[config.mk]
export PLATFORM = asap7
export DESIGN_NAME = rx_block_lock_flat
export DESIGN_NICKNAME = d
export VERILOG_FILES = /design/src/rtl/rx_block_lock_pkg.sv /design/src/rtl/rx_block_lock_if.sv /design/src/rtl/rx_block_lock.sv /design/src/flat_wrapper.sv
export SDC_FILE = /design/constraint.sdc
export NUM_CORES = 1
export LEC_CHECK = 0
export BUFFER_PORTS_ARGS = -buffer_cell BUFx4_ASAP7_75t_R
export CORE_MARGIN = 1
export CORE_UTILIZATION = 59
export CORNER = TC
export DETAILED_ROUTE_END_ITERATION = 10
export PLACE_DENSITY_LB_ADDON = 0.05
export SYNTH_ARGS = -nofsm -noshare
export SYNTH_HDL_FRONTEND = slang
export SYNTH_SLANG_ARGS = --single-unit
[constraint.sdc]
# times in ps, capacitances in fF
create_clock -name xver_rxc -period 350 [get_ports xver_rxc]
set_input_delay 35 -clock xver_rxc [delete_from_list [all_inputs] [get_ports xver_rxc]]
set_output_delay 35 -clock xver_rxc [all_outputs]
set_load 2 [all_outputs]
[src/rtl/rx_block_lock_pkg.sv]
// Shared definitions for the 64b/66b receive block-lock logic:
// sync header encodings, lock FSM states and the header validity helper.
package rx_block_lock_pkg;

    localparam logic [1:0] SYNC_DATA = 2'b01;
    localparam logic [1:0] SYNC_CTRL = 2'b10;

    typedef enum logic [1:0] {
        TEST      = 2'b00,
        SLIP      = 2'b01,
        SLIP_HOLD = 2'b10
    } lock_state_t;

    // Only the two transition patterns are legal sync headers; 00 and 11 are not.
    function automatic logic sh_is_valid(input logic [1:0] sh);
        return (sh == SYNC_DATA) || (sh == SYNC_CTRL);
    endfunction

endpackage

[src/rtl/rx_block_lock_if.sv]
// Header stream from the RX gearbox and the block-lock status returned to it and the PCS.
interface rx_block_lock_if;
    import rx_block_lock_pkg::*;

    logic        header_valid;
    logic [1:0]  header;
    logic        slip;
    logic        block_lock;
    logic        lock_lost;
    logic [15:0] slip_count;

    modport master (
        output header_valid,
        output header,
        input  slip,
        input  block_lock,
        input  lock_lost,
        input  slip_count
    );

    modport slave (
        input  header_valid,
        input  header,
        output slip,
        output block_lock,
        output lock_lost,
        output slip_count
    );

endinterface

[src/rtl/rx_block_lock.sv]
// 64b/66b block-lock FSM: counts sync headers per test window, requests gearbox
// slips until the block boundary is found, and reports lock to the PCS decoder.
module rx_block_lock
    import rx_block_lock_pkg::*;
#(
    parameter int SH_CNT_MAX   = 64,
    parameter int SH_INVLD_MAX = 16,
    parameter int SLIP_WAIT    = 32
) (
    input  logic         xver_rxc,
    input  logic         rx_reset_n,
    input  logic         srst,
    rx_block_lock_if.slave rx
);

    localparam int CNT_W  = $clog2(SH_CNT_MAX + 1);
    localparam int INV_W  = $clog2(SH_INVLD_MAX + 1);
    localparam int WAIT_W = $clog2(SLIP_WAIT + 1);

    lock_state_t         state_r;
    lock_state_t         state_s;
    logic [CNT_W-1:0]    sh_cnt_r;
    logic [CNT_W-1:0]    sh_cnt_s;
    logic [CNT_W-1:0]    sh_cnt_inc_s;
    logic [INV_W-1:0]    sh_invld_cnt_r;
    logic [INV_W-1:0]    sh_invld_cnt_s;
    logic [INV_W-1:0]    sh_invld_inc_s;
    logic [WAIT_W-1:0]   wait_cnt_r;
    logic [WAIT_W-1:0]   wait_cnt_s;
    logic                header_bad_s;
    logic                slip_r;
    logic                slip_s;
    logic                block_lock_r;
    logic                block_lock_s;
    logic                lock_lost_r;
    logic                lock_lost_s;
    logic [15:0]         slip_count_r;
    logic [15:0]         slip_count_s;

    assign header_bad_s   = !sh_is_valid(rx.header);
    assign sh_cnt_inc_s   = sh_cnt_r + CNT_W'(1);
    assign sh_invld_inc_s = sh_invld_cnt_r + {{(INV_W-1){1'b0}}, header_bad_s};

    // Next-state, counter and output decisions for the lock FSM.
    always_comb begin
        state_s        = state_r;
        sh_cnt_s       = sh_cnt_r;
        sh_invld_cnt_s = sh_invld_cnt_r;
        wait_cnt_s     = wait_cnt_r;
        block_lock_s   = block_lock_r;
        slip_s         = 1'b0;
        lock_lost_s    = 1'b0;
        slip_count_s   = slip_count_r;
        case (state_r)
            TEST: begin
                if (rx.header_valid) begin
                    // Too many errors in the window outranks the window-end rule.
                    if (header_bad_s && (!block_lock_r ||
                        (sh_invld_inc_s == INV_W'(SH_INVLD_MAX)))) begin
                        state_s        = SLIP;
                        sh_cnt_s       = {CNT_W{1'b0}};
                        sh_invld_cnt_s = {INV_W{1'b0}};
                        slip_s         = 1'b1;
                        block_lock_s   = 1'b0;
                        lock_lost_s    = block_lock_r;
                        if (slip_count_r != 16'hFFFF) begin
                            slip_count_s = slip_count_r + 16'd1;
                        end else begin
                            slip_count_s = slip_count_r;
                        end
                    end else if (sh_cnt_inc_s == CNT_W'(SH_CNT_MAX)) begin
                        sh_cnt_s       = {CNT_W{1'b0}};
                        sh_invld_cnt_s = {INV_W{1'b0}};
                        if (sh_invld_inc_s == {INV_W{1'b0}}) begin
                            block_lock_s = 1'b1;
                        end else begin
                            block_lock_s = block_lock_r;
                        end
                    end else begin
                        sh_cnt_s       = sh_cnt_inc_s;
                        sh_invld_cnt_s = sh_invld_inc_s;
                    end
                end else begin
                    state_s = TEST;
                end
            end
            SLIP: begin
                state_s    = SLIP_HOLD;
                wait_cnt_s = WAIT_W'(SLIP_WAIT);
            end
            SLIP_HOLD: begin
                wait_cnt_s = wait_cnt_r - WAIT_W'(1);
                if (wait_cnt_s == {WAIT_W{1'b0}}) begin
                    state_s = TEST;
                end else begin
                    state_s = SLIP_HOLD;
                end
            end
            default: begin
                state_s        = TEST;
                sh_cnt_s       = {CNT_W{1'b0}};
                sh_invld_cnt_s = {INV_W{1'b0}};
                wait_cnt_s     = {WAIT_W{1'b0}};
                block_lock_s   = 1'b0;
            end
        endcase
    end

    // State, counters and registered outputs; hard reset is async, soft reset sync.
    always_ff @(posedge xver_rxc or negedge rx_reset_n) begin
        if (!rx_reset_n) begin
            state_r        <= TEST;
            sh_cnt_r       <= {CNT_W{1'b0}};
            sh_invld_cnt_r <= {INV_W{1'b0}};
            wait_cnt_r     <= {WAIT_W{1'b0}};
            slip_r         <= 1'b0;
            block_lock_r   <= 1'b0;
            lock_lost_r    <= 1'b0;
            slip_count_r   <= 16'd0;
        end else if (srst) begin
            state_r        <= TEST;
            sh_cnt_r       <= {CNT_W{1'b0}};
            sh_invld_cnt_r <= {INV_W{1'b0}};
            wait_cnt_r     <= {WAIT_W{1'b0}};
            slip_r         <= 1'b0;
            block_lock_r   <= 1'b0;
            lock_lost_r    <= 1'b0;
            slip_count_r   <= 16'd0;
        end else begin
            state_r        <= state_s;
            sh_cnt_r       <= sh_cnt_s;
            sh_invld_cnt_r <= sh_invld_cnt_s;
            wait_cnt_r     <= wait_cnt_s;
            slip_r         <= slip_s;
            block_lock_r   <= block_lock_s;
            lock_lost_r    <= lock_lost_s;
            slip_count_r   <= slip_count_s;
        end
    end

    assign rx.slip       = slip_r;
    assign rx.block_lock = block_lock_r;
    assign rx.lock_lost  = lock_lost_r;
    assign rx.slip_count = slip_count_r;

endmodule

[src/flat_wrapper.sv]
// flat-port wrapper written by rule: the top's interface ports become plain ports
module rx_block_lock_flat import rx_block_lock_pkg::*;
#(
    parameter int SH_CNT_MAX   = 64,
    parameter int SH_INVLD_MAX = 16,
    parameter int SLIP_WAIT    = 32
)
  (xver_rxc, rx_reset_n, srst, rx_header_valid, rx_header, rx_slip, rx_block_lock, rx_lock_lost, rx_slip_count);
  rx_block_lock_if rx_i ();
  input  logic xver_rxc;
  input  logic rx_reset_n;
  input  logic srst;
  input wire logic [$bits(rx_i.header_valid)-1:0] rx_header_valid;
  input wire logic [$bits(rx_i.header)-1:0] rx_header;
  output wire logic [$bits(rx_i.slip)-1:0] rx_slip;
  output wire logic [$bits(rx_i.block_lock)-1:0] rx_block_lock;
  output wire logic [$bits(rx_i.lock_lost)-1:0] rx_lock_lost;
  output wire logic [$bits(rx_i.slip_count)-1:0] rx_slip_count;
  assign rx_i.header_valid = rx_header_valid;
  assign rx_i.header = rx_header;
  assign rx_slip = rx_i.slip;
  assign rx_block_lock = rx_i.block_lock;
  assign rx_lock_lost = rx_i.lock_lost;
  assign rx_slip_count = rx_i.slip_count;
  rx_block_lock #(.SH_CNT_MAX(SH_CNT_MAX), .SH_INVLD_MAX(SH_INVLD_MAX), .SLIP_WAIT(SLIP_WAIT)) u_core (.xver_rxc(xver_rxc), .rx_reset_n(rx_reset_n), .srst(srst), .rx(rx_i));
endmodule
[asap7_excerpts/config.mk]
# Some lines of asap7/config.mk
# The design's config.mk overrides what is set with ?=.
export DONT_USE_CELLS          = *x1p*_ASAP7* *xp*_ASAP7*
export DONT_USE_CELLS          += SDF* ICG*
export IO_PLACER_H             ?= M4
export IO_PLACER_V             ?= M5
export PLACE_DENSITY ?= 0.60
export MIN_ROUTING_LAYER       ?= M2
export MIN_CLK_ROUTING_LAYER   ?= M4
export MAX_ROUTING_LAYER       ?= M7
[asap7_excerpts/tech.lef]
# Some lines of asap7/lef/asap7_tech_1x_201209.lef
LAYER M1
  TYPE ROUTING ;
  DIRECTION VERTICAL ;
  PITCH 0.036 ;
  WIDTH 0.018 ;
END M1
LAYER M2
  TYPE ROUTING ;
  DIRECTION HORIZONTAL ;
  WIDTH 0.018 ;
  PITCH 0.045 0.036 ;
END M2
LAYER M3
  TYPE ROUTING ;
  DIRECTION VERTICAL ;
  PITCH 0.036 ;
  WIDTH 0.018 ;
END M3
LAYER M4
  TYPE ROUTING ;
  DIRECTION HORIZONTAL ;
  PITCH 0.048 ;
  WIDTH 0.024 ;
END M4
LAYER M5
  TYPE ROUTING ;
  DIRECTION VERTICAL ;
  PITCH 0.048 ;
  WIDTH 0.024 ;
END M5
LAYER M6
  TYPE ROUTING ;
  DIRECTION HORIZONTAL ;
  PITCH 0.064 ;
  WIDTH 0.032 ;
END M6
LAYER M7
  TYPE ROUTING ;
  DIRECTION VERTICAL ;
  PITCH 0.064 ;
  WIDTH 0.032 ;
  TYPE ROUTING ;
  DIRECTION VERTICAL ;
END M7
# Some lines of asap7/lef/asap7sc7p5t_28_R_1x_220121a.lef
SITE asap7sc7p5t
  CLASS CORE ;
  SIZE 0.054 BY 0.270 ;
END asap7sc7p5t
[asap7_excerpts/setRC.tcl]
# Some lines of asap7/setRC.tcl
# kohm/um and fF/um, for estimates until the routed wires are extracted.
set_layer_rc -layer M2 -resistance 4.62311E-02 -capacitance 1.84542E-01
set_layer_rc -layer M3 -resistance 3.63251E-02 -capacitance 1.53955E-01
set_layer_rc -layer M4 -resistance 2.03083E-02 -capacitance 1.89434E-01
set_layer_rc -layer M5 -resistance 1.93005E-02 -capacitance 1.71593E-01
set_layer_rc -layer M6 -resistance 1.18619E-02 -capacitance 1.76146E-01
set_layer_rc -layer M7 -resistance 1.25311E-02 -capacitance 1.47030E-01
set_wire_rc -signal -resistance 3.23151E-02 -capacitance 1.73323E-01
set_wire_rc -clock -resistance 5.13971E-02 -capacitance 1.44549E-01
[asap7_excerpts/cells.lib]
/* An excerpt, not the whole library; the values are those that the flow read. Cells: for some kinds
   of gate, the type with the most instances after synthesis of the first run. Some cells of the
   worst setup path after layout of the first run are included. Delay tables are given for some arcs
   of that path. Further tables are examples, with their first few index points only. All files have
   the units and conditions of the first. Everything else is left out. */
/* asap7/lib/NLDM/asap7sc7p5t_INVBUF_RVT_TT_nldm_220122.lib.gz */
library (asap7sc7p5t_INVBUF_RVT_TT_nldm_211120) {
  delay_model : table_lookup;
  capacitive_load_unit (1,ff);
  leakage_power_unit : "1pW";
  time_unit : "1ps";
  voltage_unit : "1V";
  nom_temperature : 25;
  nom_voltage : 0.7;
  operating_conditions (PVT_0P7V_25C) {
    process : 1;
    temperature : 25;
    voltage : 0.7;
  }
  cell (INVx1_ASAP7_75t_R) {
    area : 0.04374;
    leakage_power () {
      value : 51.1588;
    }
    pin (Y) {
      direction : output;
      function : "!A";
      max_capacitance : 46.08;
    }
    pin (A) {
      direction : input;
      capacitance : 0.619928;
    }
  }
}
/* asap7/lib/NLDM/asap7sc7p5t_OA_RVT_TT_nldm_211120.lib.gz */
library (asap7sc7p5t_OA_RVT_TT_nldm_211120) {
  lu_table_template (delay_template_7x7_x1) {
    variable_1 : input_net_transition;
    variable_2 : total_output_net_capacitance;
  }
  cell (OA211x2_ASAP7_75t_R) {
    area : 0.11664;
    pin (Y) {
      direction : output;
      function : "(A1 * B * C) + (A2 * B * C)";
      max_capacitance : 92.16;
      timing () {
        related_pin : "A2";
        timing_sense : positive_unate;
        timing_type : combinational;
        cell_rise (delay_template_7x7_x1) {
          index_1 ("5, 10, 20, 40, 80, 160, 320");
          index_2 ("1.44, 2.88, 5.76, 11.52, 23.04, 46.08, 92.16");
          values ( \
            "25.6202, 29.7488, 36.6536, 48.8495, 71.9812, 117.597, 208.579", \
            "26.9436, 31.0814, 37.9788, 50.1807, 73.312, 118.939, 209.918", \
            "29.9906, 34.1595, 41.0495, 53.2659, 76.3967, 122.02, 213", \
            "35.6082, 39.7212, 46.6285, 58.8418, 81.9002, 127.527, 218.516", \
            "43.3734, 47.622, 54.6366, 67.0652, 90.2958, 135.911, 226.918", \
            "53.8112, 58.2052, 65.3006, 77.6609, 101.165, 146.851, 237.911", \
            "66.3498, 71.3217, 78.7288, 91.3359, 114.407, 160.049, 251.19" \
          );
        }
      }
    }
    pin (A1) {
      direction : input;
      capacitance : 0.488092;
    }
    pin (A2) {
      direction : input;
      capacitance : 0.516908;
    }
    pin (B) {
      direction : input;
      capacitance : 0.393812;
    }
    pin (C) {
      direction : input;
      capacitance : 0.404454;
    }
  }
}
/* asap7/lib/NLDM/asap7sc7p5t_SEQ_RVT_TT_nldm_220123.lib */
library (asap7sc7p5t_SEQ_RVT_TT_nldm_220123) {
  power_lut_template (passive_power_template_7x1) {
    variable_1 : input_transition_time;
  }
  cell (DFFASRHQNx1_ASAP7_75t_R) {
    area : 0.37908;
    leakage_power () {
      value : 288.555;
    }
    pin (QN) {
      direction : output;
      function : "IQN";
      max_capacitance : 46.08;
    }
    pin (CLK) {
      direction : input;
      capacitance : 0.462899;
      internal_power () {
        when : "(!D * !RESETN * !SETN * !QN)";
        rise_power (passive_power_template_7x1) {
          index_1 ("5, 10, 20");
          values ( \
            "0.267014, 0.264108, 0.259228" \
          );
        }
      }
    }
    pin (D) {
      direction : input;
      capacitance : 0.561679;
    }
    pin (RESETN) {
      direction : input;
      capacitance : 0.73979;
    }
    pin (SETN) {
      direction : input;
      capacitance : 1.07945;
    }
    ff (IQN,IQNN) {
      clear : "!SETN";
      clocked_on : "CLK";
      next_state : "!D";
      preset : "!RESETN";
    }
  }
}
/* asap7/lib/NLDM/asap7sc7p5t_SIMPLE_RVT_TT_nldm_211120.lib.gz */
library (asap7sc7p5t_SIMPLE_RVT_TT_nldm_211120) {
  lu_table_template (delay_template_7x7_x1) {
    variable_1 : input_net_transition;
    variable_2 : total_output_net_capacitance;
  }
  cell (NOR3x2_ASAP7_75t_R) {
    area : 0.2916;
    pin (Y) {
      direction : output;
      function : "(!A * !B * !C)";
      max_capacitance : 92.16;
      timing () {
        related_pin : "A";
        timing_sense : negative_unate;
        timing_type : combinational;
        cell_rise (delay_template_7x7_x1) {
          index_1 ("5, 10, 20, 40, 80, 160, 320");
          index_2 ("1.44, 2.88, 5.76, 11.52, 23.04, 46.08, 92.16");
          values ( \
            "9.39377, 12.4112, 18.2357, 29.7047, 52.5019, 98.0184, 188.975", \
            "10.735, 13.7365, 19.7072, 31.107, 53.8959, 99.4047, 190.357", \
            "13.273, 16.7221, 22.5964, 34.2082, 56.9931, 102.504, 193.557", \
            "16.3687, 20.843, 28.2476, 40.1291, 63.0134, 108.242, 199.234", \
            "20.2574, 26.3064, 35.9364, 51.3083, 75.4647, 120.87, 211.633", \
            "24.9381, 32.7144, 45.5261, 65.892, 97.5331, 146.521, 236.61", \
            "29.8462, 40.1287, 56.8195, 84.0302, 125.856, 189.299, 288.251" \
          );
        }
      }
    }
    pin (A) {
      direction : input;
      capacitance : 2.66285;
    }
    pin (B) {
      direction : input;
      capacitance : 2.60414;
    }
    pin (C) {
      direction : input;
      capacitance : 2.40228;
    }
  }
  cell (OR3x1_ASAP7_75t_R) {
    area : 0.08748;
    leakage_power () {
      value : 98.7865;
    }
    pin (Y) {
      direction : output;
      function : "(A) + (B) + (C)";
      max_capacitance : 46.08;
    }
    pin (A) {
      direction : input;
      capacitance : 0.591509;
    }
    pin (B) {
      direction : input;
      capacitance : 0.553062;
    }
    pin (C) {
      direction : input;
      capacitance : 0.553348;
    }
  }
  cell (OR4x1_ASAP7_75t_R) {
    area : 0.10206;
    pin (Y) {
      direction : output;
      function : "(A) + (B) + (C) + (D)";
      max_capacitance : 46.08;
      timing () {
        related_pin : "D";
        timing_sense : positive_unate;
        timing_type : combinational;
        cell_fall (delay_template_7x7_x1) {
          index_1 ("5, 10, 20, 40, 80, 160, 320");
          index_2 ("0.72, 1.44, 2.88, 5.76, 11.52, 23.04, 46.08");
          values ( \
            "36.674, 40.7448, 47.3437, 58.3922, 78.1093, 115.792, 190.54", \
            "37.6846, 41.7428, 48.3407, 59.393, 79.099, 116.809, 191.546", \
            "39.549, 43.6281, 50.2253, 61.2706, 80.98, 118.685, 193.412", \
            "42.9612, 47.0284, 53.5922, 64.6341, 84.3385, 122.039, 196.768", \
            "47.8582, 52.0525, 58.8766, 70.0989, 89.9795, 127.712, 202.461", \
            "54.7942, 59.236, 66.3184, 77.8726, 98.0583, 136.125, 210.858", \
            "65.7483, 70.5089, 78.165, 90.1969, 110.737, 148.931, 224.166" \
          );
        }
      }
    }
    pin (A) {
      direction : input;
      capacitance : 0.596175;
    }
    pin (B) {
      direction : input;
      capacitance : 0.551855;
    }
    pin (C) {
      direction : input;
      capacitance : 0.547777;
    }
    pin (D) {
      direction : input;
      capacitance : 0.567232;
    }
  }
}
# Use of the excerpt's cells after synthesis of the first run
[synth_cell_usage]
columns = ["cell", "count", "total_area_um2"]
rows = [
  ["DFFASRHQNx1", 39, 14.784],
  ["INVx1", 32, 1.400],
  ["OR3x1", 17, 1.487],
  ["OA211x2", 10, 1.166],
  ["OR4x1", 7, 0.714],
  ["NOR3x2", 1, 0.292],
  ["types not in the excerpt (23)", 125, 13.209],
  ["total", 231, 33.053],
]

# Worst setup path after layout of the first run, arc by arc
# With extracted wires. A load is pins plus wire; the timer also models wire resistance, so a delay can differ from the table's value at that load.
[layout_path_start]
path_type = "reg2reg"
launch_clock_arrival_ps = 51.4
[layout_arcs]
columns = ["cell", "pins", "edge_in_out", "input_wire_delay_ps", "input_slew_ps", "output_load_fF", "arc_delay_ps"]
rows = [
  ["DFFASRHQNx1", "CLK -> QN", "rise -> fall", 0.0, 31.9, 1.44, 66.5],
  ["OR4x1", "D -> Y", "fall -> fall", 0.1, 27.6, 2.44, 49.4],
  ["OR5x1", "E -> Y", "fall -> fall", 0.2, 26.6, 7.11, 77.5],
  ["NOR3x2", "A -> Y", "fall -> rise", 0.8, 62.4, 12.45, 47.7],
  ["OR3x1", "C -> Y", "rise -> rise", 0.2, 71.5, 2.44, 35.5],
  ["OA211x2", "A2 -> Y", "rise -> rise", 0.3, 26.0, 0.63, 29.3],
]
[layout_capture]
arrival_ps = 359.1
t_required_ps = 386.0
slack_ps = 26.9

==> results of run 1 <==
==> cell families (layout without fill, tap and decap cells) <==
kind of cell,after synthesis,after routing,synth area share
XOR/XNOR,5,5,0.02426
AND/OR/NAND/NOR,87,87,0.2536
flip-flops,39,39,0.4473
other,1,39,0.001323
buffers and inverters,43,75,0.06837
AO/OA/AOI/OAI,56,56,0.2051
==> cells in the final DEF, fill, tap and decap left out, drive strengths merged <==
master and n:
BUF 43, DFFASRHQN 39, TIEHI 39, INV 32
OR3 17, OA21 14, AND3 13, NOR2 12
OAI21 12, AND2 10, OA211 10, AND4 9
OR4 7, OR2 7, AO221 5, NAND2 4
AO21 4, AOI21 4, NOR3 4, XOR2 3
OA31 3, XNOR2 2, OR5 2, AO32 2
AND5 2, AOI211 2
==> how the worst max path moves through the flow <==
| stage | start | cells past startpoint | end |
|---|---|---|---|
| detailed placement | u_core.rx.slip_count[2] | 5 | u_core.rx.slip_count[7] |
| floorplan | u_core.rx.slip_count[0] | 6 | u_core.rx.slip_count[10] |
| global placement | u_core.rx.slip_count[2] | 6 | u_core.rx.slip_count[2] |
| global route | u_core.rx.slip_count[2] | 5 | u_core.rx.slip_count[9] |
| CTS | u_core.rx.slip_count[3] | 5 | u_core.rx.slip_count[9] |
| finish | u_core.rx.slip_count[3] | 5 | u_core.rx.slip_count[9] |
==> stage by stage <==
step           cells  area, um^2    util
2_1_floorplan    269       34.72       -
3_3_place_gp     345       38.67  0.7118
3_5_place_dp     345       38.67  0.7118
4_1_cts          355       39.53  0.7276
5_1_grt          355       39.53  0.7276
6_report         355       39.53  0.7276
==> layout make-up <==
type / count / area (um^2) / share of cell area
inverter: 32 / 1.400 / 0.03541
multi-input combinational: 148 / 15.97 / 0.4039
tie: 39 / 1.706 / 0.04316
tap: 54 / 1.575 / 0.03984
sequential: 39 / 14.78 / 0.3740
timing repair buffer: 35 / 3.383 / 0.08558
clock buffer: 8 / 0.7144 / 0.01807
==> what timing repair did <==
action / 4_1_cts / 5_1_grt
hold endpoints to repair: 41 / 0
endpoints found under the setup margin: 0 / 0
gates resized for setup: 0 / 0
hold buffers: 2 / 0
==> report_power, final <==
part	internal, mW	total (mW)	switching [mW]
Combinational	0.0173	0.0401	0.0228
Sequential	0.0793	0.0837	0.00446
Clock	0.0320	0.0721	0.0401
==> metal layers <==
metal | vias to the layer above | part of all wire | global-route usage
M1 | 909 | - | -
M2 | 1308 | 0.38 | 0.1848
M3 | 142 | 0.48 | 0.1484
M4 | 23 | 0.10 | 0.02343
M5 | 0 | 0.030 | 0.02255
M6 | 0 | 0 | 0
M7 | - | 0 | 0
==> sequential cells by signal, summed over array words and instances (netlist names) <==
register and count:
u_core.wait_cnt_r 6, u_core.state_r 2, u_core.rx.lock_lost 1, u_core.sh_cnt_r 7
u_core.rx.slip_count 16, u_core.rx.block_lock 1, u_core.sh_invld_cnt_r 5, u_core.rx.slip 1
==> results.md, run 1 <==
* Outcome: finished clean
* Crit path max fanout at 14
* GRT Resource Usage Total at 0.07734
* Reg-to-reg slack, setup at about 27 ps
* Num rows at 27
* Worst path max stage delay at between 70 and 80 ps
* Largest net degree at the start of global routing at 40
* Setup repair after global routing missed its margin: no
* Share of cells above drive strength 1 at 0.3090
* Top cell type's share of synthesized area at 0.4473
* CP Data Arrival Time at approximately 360 ps
* Cells on worst reg2reg path at 5
* Die Span Y at between 9 and 10 um
* Hold_ws at ~6.4 ps
* Count of state elements after synthesis at 39
* Maximum clock frequency at around 3100 MHz
* CP Cell Sequence: OR4x1 > OR5x1 > NOR3x2 > OR3x1 > OA211x2
* Endpoints failing setup at 0
* Tmin final at between 300 and 400 ps
* Worst EP required at roughly 390 ps
* Post-CTS Setup Bufs at 0
* Worst setup EP type: register
* H-tree depth at 2
* Pre-CTS setup slack at about 32 ps
* Area contributors post-synth: DFFASRHQNx1 45%, OR3x1 4.5%, OA21x2 4.3%
* Max-Cap Viols at 0
* IO Pins at 25
* Count of different cell masters after synthesis at 29
* Top-count cell post-synth: DFFASRHQNx1
* Detailed placement HPWL at approximately 400 um
* DRC at 0
* Synthesized area at around 33 um^2
* Wire length on M4 at about 53 um
* TritonCTS Buffers at 5
* Top_reg_cell synth: DFFASRHQNx1
* Tightest Pin Transition at 96.14 ps
* Final Hold Fails at 0
* Worst hold path class: in -> async
* Peak VDD IR at approximately 1.6 mV
* Core Footprint at approximately 54 um^2
* Power Density at 4957 nW/um^2
* CP max stage cell: OR5x1
* Most instantiated cells after synthesis: 39 x DFFASRHQNx1, 32 x INVx1, 17 x OR3x1
* Residual overflow from global routing at 0
* Clock latency on the worst-skew pair at between 50 and 60 ps
* First-pass GRT wire length at 908 um
* Initial Util at 0.6084
* Pleak at slightly above 30 nW
* N_diodes at 0
* Syn_area_per_cell at approximately 0.14 um^2
* DR iter-0 viols at 53
* Family with the most delay on the worst path: simple AND/OR/NAND/NOR gates
* WL final at 528 um
* Final setup margin at ~27 ps
* Clock skew at between 4 and 5 ps
* Final worst-path cycle share at 0.9230
* CTS clock-pin slew for the worst setup and hold paths at ~32 ps
* Post-DR wirelength/cell at 1.487 um
* R2r endpoint: u_core.rx.slip_count[9]
* Total die area at around 90 um^2
* Critical path class: reg -> reg
* Startpoint Class: register
* CTS Buffer Depth at 2
* TNS Setup at 0 ps
* M3 WL post-DR at 254 um
* Area Overhead vs Synth at 19.58%
* ANT nets after route at 0
* Count of warnings emitted by yosys at 1
* Nets at just over 300
* Vias per cell at roughly 6.7
* Asr flop ratio synth at 1.000
* Mapped Cells at ~230
* Slew Viols, Final at 0
* TritonCTS Sinks at 39
* Worst r2r src: u_core.rx.slip_count[3]
* Vias in the first global route at approximately 2,100
* Vias at 2,382
* Area leader, netlist: DFFASRHQNx1
* RePlAce Congestion at approximately 0.55
* CTS tree: built
* Root buf cell: BUFx2
* Layout fillers at between 300 and 400
* Count of input and output buffers at 24
* Critical path buffers and inverters at 0
* Post-synthesis sequential area ratio at 0.4473
* Horiz. Die Dim at 9.484 um
* Slew margin rel. at 0.6996
* Drt first pass iters at 4
* M2 WL at roughly 200 um
* Power, Total at approximately 200 uW
No activity file was read; power rests on OpenSTA's default activity.
==> inputs of run 2 (changes only) <==
--- a/config.mk
+++ b/config.mk
@@ -5,9 +5,10 @@
 export SDC_FILE = /design/constraint.sdc
 export NUM_CORES = 1
 export LEC_CHECK = 0
+export ABC_AREA = 1
 export BUFFER_PORTS_ARGS = -buffer_cell BUFx4_ASAP7_75t_R
 export CORE_MARGIN = 1
-export CORE_UTILIZATION = 59
+export CORE_UTILIZATION = 60
 export CORNER = TC
 export DETAILED_ROUTE_END_ITERATION = 10
 export PLACE_DENSITY_LB_ADDON = 0.05
==> run 2 against run 1 <==
  * Clock power is 5.3% higher
  * Via count is 5.3% higher
  * Clock skew is 1.0 ps higher
  * First-iteration DRC count is 47% lower
  * Non-clock buffer count is 3 higher
  * Clock-buffer cell count is 1 lower
  * Sequential power is 66% higher
  * Critical path depth is 7 higher
  * Register-to-register slack worse by 10 ps
  * Global-route usage is 0.23 points higher
  * Critical path type unchanged
  * Critical endpoint is now u_core.rx.slip_count[2]
  * Largest cell class unchanged
  * Highest routed layer unchanged
==> results.md, run 2 <==
* Synthesized area at approximately 39 um^2
* Num rows at 29
* Initial Util at 0.6193
* WL final at 608 um
* Detailed placement HPWL at ~470 um
* Peak VDD IR at approximately 2.3 mV
* ANT nets after route at 0
* CTS tree: built
* CTS clock-pin slew for the worst setup and hold paths at approximately 39 ps
* Horiz. Die Dim at ~10 um
* N_diodes at 0
* Residual overflow from global routing at 0
* Layout fillers at ~340
* Root buf cell: BUFx2
* Tightest Pin Transition at around 97 ps
* Slew Viols, Final at 0
* Worst path max stage delay at about 80 ps
* Outcome: finished clean
* Setup repair after global routing missed its margin: no
* Core Footprint at approximately 63 um^2
* Drt first pass iters at 2
* Most instantiated cells after synthesis: 42 x INVx1, 39 x DFFASRHQNx1, 32 x NOR2x1
* Area leader, netlist: DFFASRHQNx1
* TritonCTS Sinks at 39
* Total die area at between 100 and 150 um^2
* Pleak at approximately 33 nW
* Count of input and output buffers at 24
* Area contributors post-synth: DFFASRHQNx1 38%, NOR2x1 7.2%, NAND2x1 6.1%
* Final Hold Fails at 0
* Worst EP required at between 300 and 400 ps
* Worst setup EP type: register
* CP Data Arrival Time at between 300 and 400 ps
* Crit path max fanout at 11
* Asr flop ratio synth at 1.000
* IO Pins at 25
* Worst hold path class: in -> async
* Inst Count DP at ~400
* Nets at 356
* Vias per cell at 6.134
* Critical Path Most Common Cell: NOR2x2
* Most common cell after layout, fill and taps aside: INVx1
* Top-count cell post-synth: INVx1
* Tmin final at between 300 and 400 ps
* Post-Layout Cell Count at about 400
* Top cell type's share of synthesized area at 0.3815
* TritonCTS Buffers at 5
* CTS Buffer Depth at 2
* Power Internal at 245.6 uW
* Post-DR wirelength/cell at ~1.5 um
* Comb power frac at 0.515
* Final worst-path cycle share at 0.9527
* Count of different cell masters after synthesis at 32
* Post-route cell area at between 40 and 50 um^2
* Psw at around 200 uW
* Area Overhead vs Synth at 18.32%
* CP max stage cell: DFFASRHQNx1
* Post-synthesis sequential area ratio at 0.3815
* Maximum clock frequency at between 2000 and 3000 MHz
* Largest net degree at the start of global routing at 40
* TNS Setup at 0 ps
* Post-DP Area at between 40 and 50 um^2
* Syn_area_per_cell at between 0.1 and 0.15 um^2
* Count of state elements after synthesis at 39
* CP Cell Sequence: NOR2x2 > INVx1 > NOR3x1 > NAND3x1 > NAND2x2 > INVx2 > OAI21x1 > NAND3x2 > NOR2x2 > BUFx6f > OAI21x1 > NOR2x2
* Power Density at between 9000 and 10,000 nW/um^2
* GRT Resource Usage Total at 0.07962
* Sequential Power Share at 0.314
* H-tree depth at 2
* DRC at 0
* First-pass GRT wire length at around 1.0 mm
* Top_reg_cell synth: DFFASRHQNx1
* Number of flip-flops in the largest register at 16
* Count of warnings emitted by yosys at 1
* Slew margin rel. at 0.6967
* Clock skew at 5.997 ps
* Critical path class: reg -> reg
* Startpoint Class: register
* Hold_ws at 6.519 ps
* Die Span Y at about 10 um
* Max-Cap Viols at 0
* Post-CTS Setup Bufs at 0
* RePlAce Congestion at ~0.55
* Vias at between 2,000 and 3,000
* Clock latency on the worst-skew pair at 54 ps
* Most frequent cells in the layout: 42 x INVx1, 39 x DFFASRHQNx1, 39 x TIEHIx1, 32 x NOR2x1, 26 x NAND2x1
* Endpoints failing setup at 0
* Share of cells above drive strength 1 at 0.2735
* Mapped Cells at roughly 280
* Clock power share at 0.171
* DR iter-0 viols at 28
* Vias in the first global route at between 2,000 and 2,500
* Switching Fraction at 0.4469
run 2: metrics by stage:
| step | setup slack [ps] | power, mW | utilization |
|---|---|---|---|
| final | 16.56 | 0.4441 | 0.7328 |
| after CTS | 12.13 | 0.4451 | 0.7307 |
| after detailed placement | 3.579 | 0.3709 | 0.7178 |
| after global routing | 5.026 | 0.4610 | 0.7328 |
| after global placement | 8.431 | 0.3682 | 0.7178 |
| after floorplan | 1.303 | 0.3329 | - |
run 2: timing repair:
action,in CTS,in global routing
endpoints found under the setup margin,0,1
endpoints found under the hold margin,39,2
resized for setup,0,1
hold buffers,1,1
run 2: final timing paths:
| path | start | depth (start not counted) | slack, ps | endpoint |
|---|---|---|---|---|
| worst max-delay path | u_core.sh_invld_cnt_r[1] | 12 | 17 | u_core.rx.slip_count[2] |
| worst min-delay path | rx_reset_n | 2 | 7 | u_core.rx.slip_count[6] |
| worst max register to register | u_core.sh_invld_cnt_r[1] | 12 | 17 | u_core.rx.slip_count[2] |
| worst min register to register | u_core.sh_cnt_r[6] | 1 | 55 | u_core.sh_cnt_r[6] |
| max in group asynchronous | rx_reset_n | 2 | 314 | u_core.sh_cnt_r[3] |
| min in group xver_rxc | srst | 3 | 16 | u_core.rx.slip_count[6] |
run 2: routing by layer:
| layer | vias to the layer above | part of all wire | routed length (um) | track usage |
|---|---|---|---|---|
| M7 | - | 0 | 0 | 0 |
| M6 | 0 | 0 | 0 | 0 |
| M5 | 0 | 0.026 | 16 | 0.02000 |
| M4 | 18 | 0.069 | 42 | 0.02082 |
| M3 | 115 | 0.52 | 318 | 0.1678 |
| M2 | 1405 | 0.38 | 230 | 0.1774 |
| M1 | 971 | - | - | - |
run 2: kinds of logic after synthesis:
logic type      Yosys count  synth area share
xor+xnor                 18           0.07524
other cells               1          0.001129
simple gates            103            0.2904
flops                    39            0.3815
buf+inv                  55           0.07713
compound gates           59            0.1746
run 2: worst max-delay path, delay by kind of cell, from the launching register on:
family | cells | cell delay (ps)
AOI/OAI and AO/OA | 2 | 42
and+or+nand+nor | 7 | 136
DFF | 1 | 80
buffers and inverters | 3 | 53
run 2: power by group through the flow:
| stage | registers, mW | clock network (mW) | logic (mW) |
|---|---|---|---|
| global placement | 0.142 | 0 | 0.226 |
| finish | 0.139 | 0.0759 | 0.229 |
| CTS | 0.139 | 0.0765 | 0.229 |
| floorplan | 0.141 | 0 | 0.192 |
| global route | 0.141 | 0.0800 | 0.240 |
| detailed placement | 0.143 | 0 | 0.228 |
run 2: layout make-up:
class | instances | area (um^2) | area share
Tap cell | 58 | 1.691 | 0.03688
Inverter | 47 | 2.129 | 0.04642
Clock buffer | 7 | 0.6415 | 0.01399
Tie cell | 39 | 1.706 | 0.03720
Multi-Input combinational cell | 180 | 21.00 | 0.4579
Sequential cell | 39 | 14.78 | 0.3224
Timing Repair Buffer | 38 | 3.820 | 0.08331
Clock inverter | 1 | 0.08748 | 0.001908
==> inputs of run 3 (changes only) <==
--- a/config.mk
+++ b/config.mk
@@ -7,8 +7,10 @@
 export LEC_CHECK = 0
 export ABC_AREA = 1
 export BUFFER_PORTS_ARGS = -buffer_cell BUFx4_ASAP7_75t_R
+export CELL_PAD_IN_SITES_DETAIL_PLACEMENT = 1
+export CELL_PAD_IN_SITES_GLOBAL_PLACEMENT = 2
 export CORE_MARGIN = 1
-export CORE_UTILIZATION = 60
+export CORE_UTILIZATION = 41
 export CORNER = TC
 export DETAILED_ROUTE_END_ITERATION = 10
 export PLACE_DENSITY_LB_ADDON = 0.05
==> run 3 against run 2 <==
  * First-iteration DRC count down 21%
  * Final area up 1.1%
  * Global-route usage down 1.4 points
  * Setup slack worse by 0.57 ps
  * Clock-buffer cell count unchanged
  * Core utilization down 23 points
  * Non-clock buffer count up 3
  * Die area up 36%
  * Register-to-register slack about the same
  * Sequential share of layout area down 0.36 points
  * Critical path type unchanged
  * Largest power group unchanged
  * Highest routed layer unchanged
==> results.md, run 3 (same netlist as run 2, synthesis figures left out) <==
* Outcome: finished clean
* Most frequent cells in the layout: 42 x INVx1, 39 x DFFASRHQNx1, 39 x TIEHIx1, 32 x NOR2x1, 27 x NAND2x1
* Final Hold Fails at 0
* Share of cells above drive strength 1 at 0.2768
* Pleak at 32.80 nW
* Drt first pass iters at 3
* Tightest Pin Transition at 98.18 ps
* GRT Resource Usage Total at 0.06536
* Endpoints failing setup at 0
* Residual overflow from global routing at 0
* Core Util, Final at 0.5077
* Worst setup EP type: register
* Reg-to-reg slack, setup at 16 ps
* DRC at 0
* Vias at approximately 2,400
* Power Density at approximately 9800 nW/um^2
* Post-DP Area at between 40 and 50 um^2
* Slew margin rel. at 0.6932
* Horiz. Die Dim at 11.72 um
* Worst path max stage delay at 80 ps
* Inst Count DP at ~410
* Number of flip-flops in the largest register at 16
* Peak VDD IR at ~2.5 mV
* Maximum clock frequency at 2994 MHz
* ANT nets after route at 0
* Count of input and output buffers at 24
* Core Footprint at ~91 um^2
* Startpoint Class: register
* M3 WL post-DR at around 360 um
* Worst hold path class: in -> async
* WL final at around 670 um
* Worst r2r src: u_core.sh_invld_cnt_r[1]
* N_diodes at 0
* Crit path max fanout at 11
* DR iter-0 viols at 22
* Critical path class: reg -> reg
* Post-Layout Cell Count at around 420
* RePlAce Congestion at 0.5279
* CTS Buffer Depth at 2
* CP Data Arrival Time at 371 ps
* Post-DR wirelength/cell at 1.585 um
* Largest net degree at the start of global routing at 40
* Detailed placement HPWL at ~530 um
* Wire length on M4 at 28 um
* Post-route cell area at between 40 and 50 um^2
* IO Pins at 25
* Final worst-path cycle share at 0.9543
* Total die area at ~140 um^2
* TritonCTS Buffers at 5
* Vias per cell at 5.767
* CTS clock-pin slew for the worst setup and hold paths at 37 ps
* Setup repair after global routing missed its margin: no
* CP max stage cell: DFFASRHQNx1
* Num rows at 35
* Root buf cell: BUFx2
* Register area at approximately 15 um^2
* Most common cell after layout, fill and taps aside: INVx1
* Clock skew at 4.995 ps
* R2r endpoint: u_core.rx.slip_count[0]
* Slew Viols, Final at 0
* Layout fillers at ~620
* Tmin final at ~330 ps
* Max-Cap Viols at 0
* H-tree depth at 2
* CTS tree: built
* Cells on worst reg2reg path at 12
* Area Overhead vs Synth at 19.68%
* TNS Setup at 0 ps
* M2 WL at 266 um
* First-pass GRT wire length at approximately 1.2 mm
* Vias in the first global route at 2,546
* Worst EP required at 387 ps
* Clock latency on the worst-skew pair at around 54 ps
* Multi-input gate area at approximately 21 um^2
* Die Span Y at approximately 12 um
* Nets at roughly 360
* TritonCTS Sinks at 39
* Initial Util at 0.4243
* CP Cell Sequence: NOR2x2 > INVx1 > NOR3x1 > NAND3x1 > NAND2x1 > INVx2 > OAI21x1 > NAND3x2 > NOR2x2 > BUFx6f > NOR2x1 > NOR2x1
-- run 3: worst max path at each step --
stage,startpoint,to,slack [ps],depth (start not counted)
after CTS,u_core.rx.slip_count[1],u_core.rx.slip_count[2],14,10
after floorplan,u_core.rx.slip_count[0],u_core.rx.slip_count[12],1,9
after detailed placement,rx_header[1],u_core.rx.slip_count[0],8,11
final,u_core.sh_invld_cnt_r[1],u_core.rx.slip_count[0],16,12
after global routing,u_core.rx.slip_count[1],u_core.rx.slip_count[10],0.9,10
after global placement,rx_header[0],u_core.rx.slip_count[2],11,11
-- run 3: report_power, final --
part           total [mW]  internal, mW  switching (mW)
clock network      0.0824        0.0372          0.0452
registers           0.138         0.118          0.0202
logic               0.232        0.0983           0.133
-- run 3: what timing repair did --
item | in CTS | in global routing
hold buffers | 1 | 1
setup buffers | 0 | 0
endpoints found under the hold margin | 39 | 1
resized for setup | 0 | 0
-- run 3: per-layer routing --
layer | up-vias | global-route usage | share of wire
M7 | - | 0 | 0
M6 | 0 | 0 | 0
M4 | 22 | 0.01764 | 0.042
M2 | 1396 | 0.1365 | 0.40
M1 | 975 | - | -
M3 | 52 | 0.1449 | 0.54
M5 | 0 | 0.01674 | 0.025
-- run 3: layout make-up --
type	instances	share of cell area
inverters	47	0.04590
clock buffers	7	0.01603
flip-flops and latches	39	0.3188
well taps	70	0.04401
repair buffers	41	0.08551
clock inverters	1	0.001572
multi-input cells	180	0.4514
tie cells	39	0.03678
-- run 3: worst max-delay path: cells and delay by family (launching register included) --
kind | cells | cell delay, ps
DFF | 1 | 80
and+or+nand+nor | 8 | 152
AOI/OAI and AO/OA | 1 | 24
buffers and inverters | 3 | 54
-- run 3: metrics by stage --
stage	setup WS (ps)	hold WS [ps]	total power [mW]
6_report	15.98	5.962	0.4524
5_1_grt	0.8986	6.298	0.4730
4_1_cts	14.50	0.6813	0.4575
3_5_place_dp	7.545	56.94	0.3753
3_3_place_gp	11.45	55.04	0.3741
2_1_floorplan	1.303	13.84	0.3329
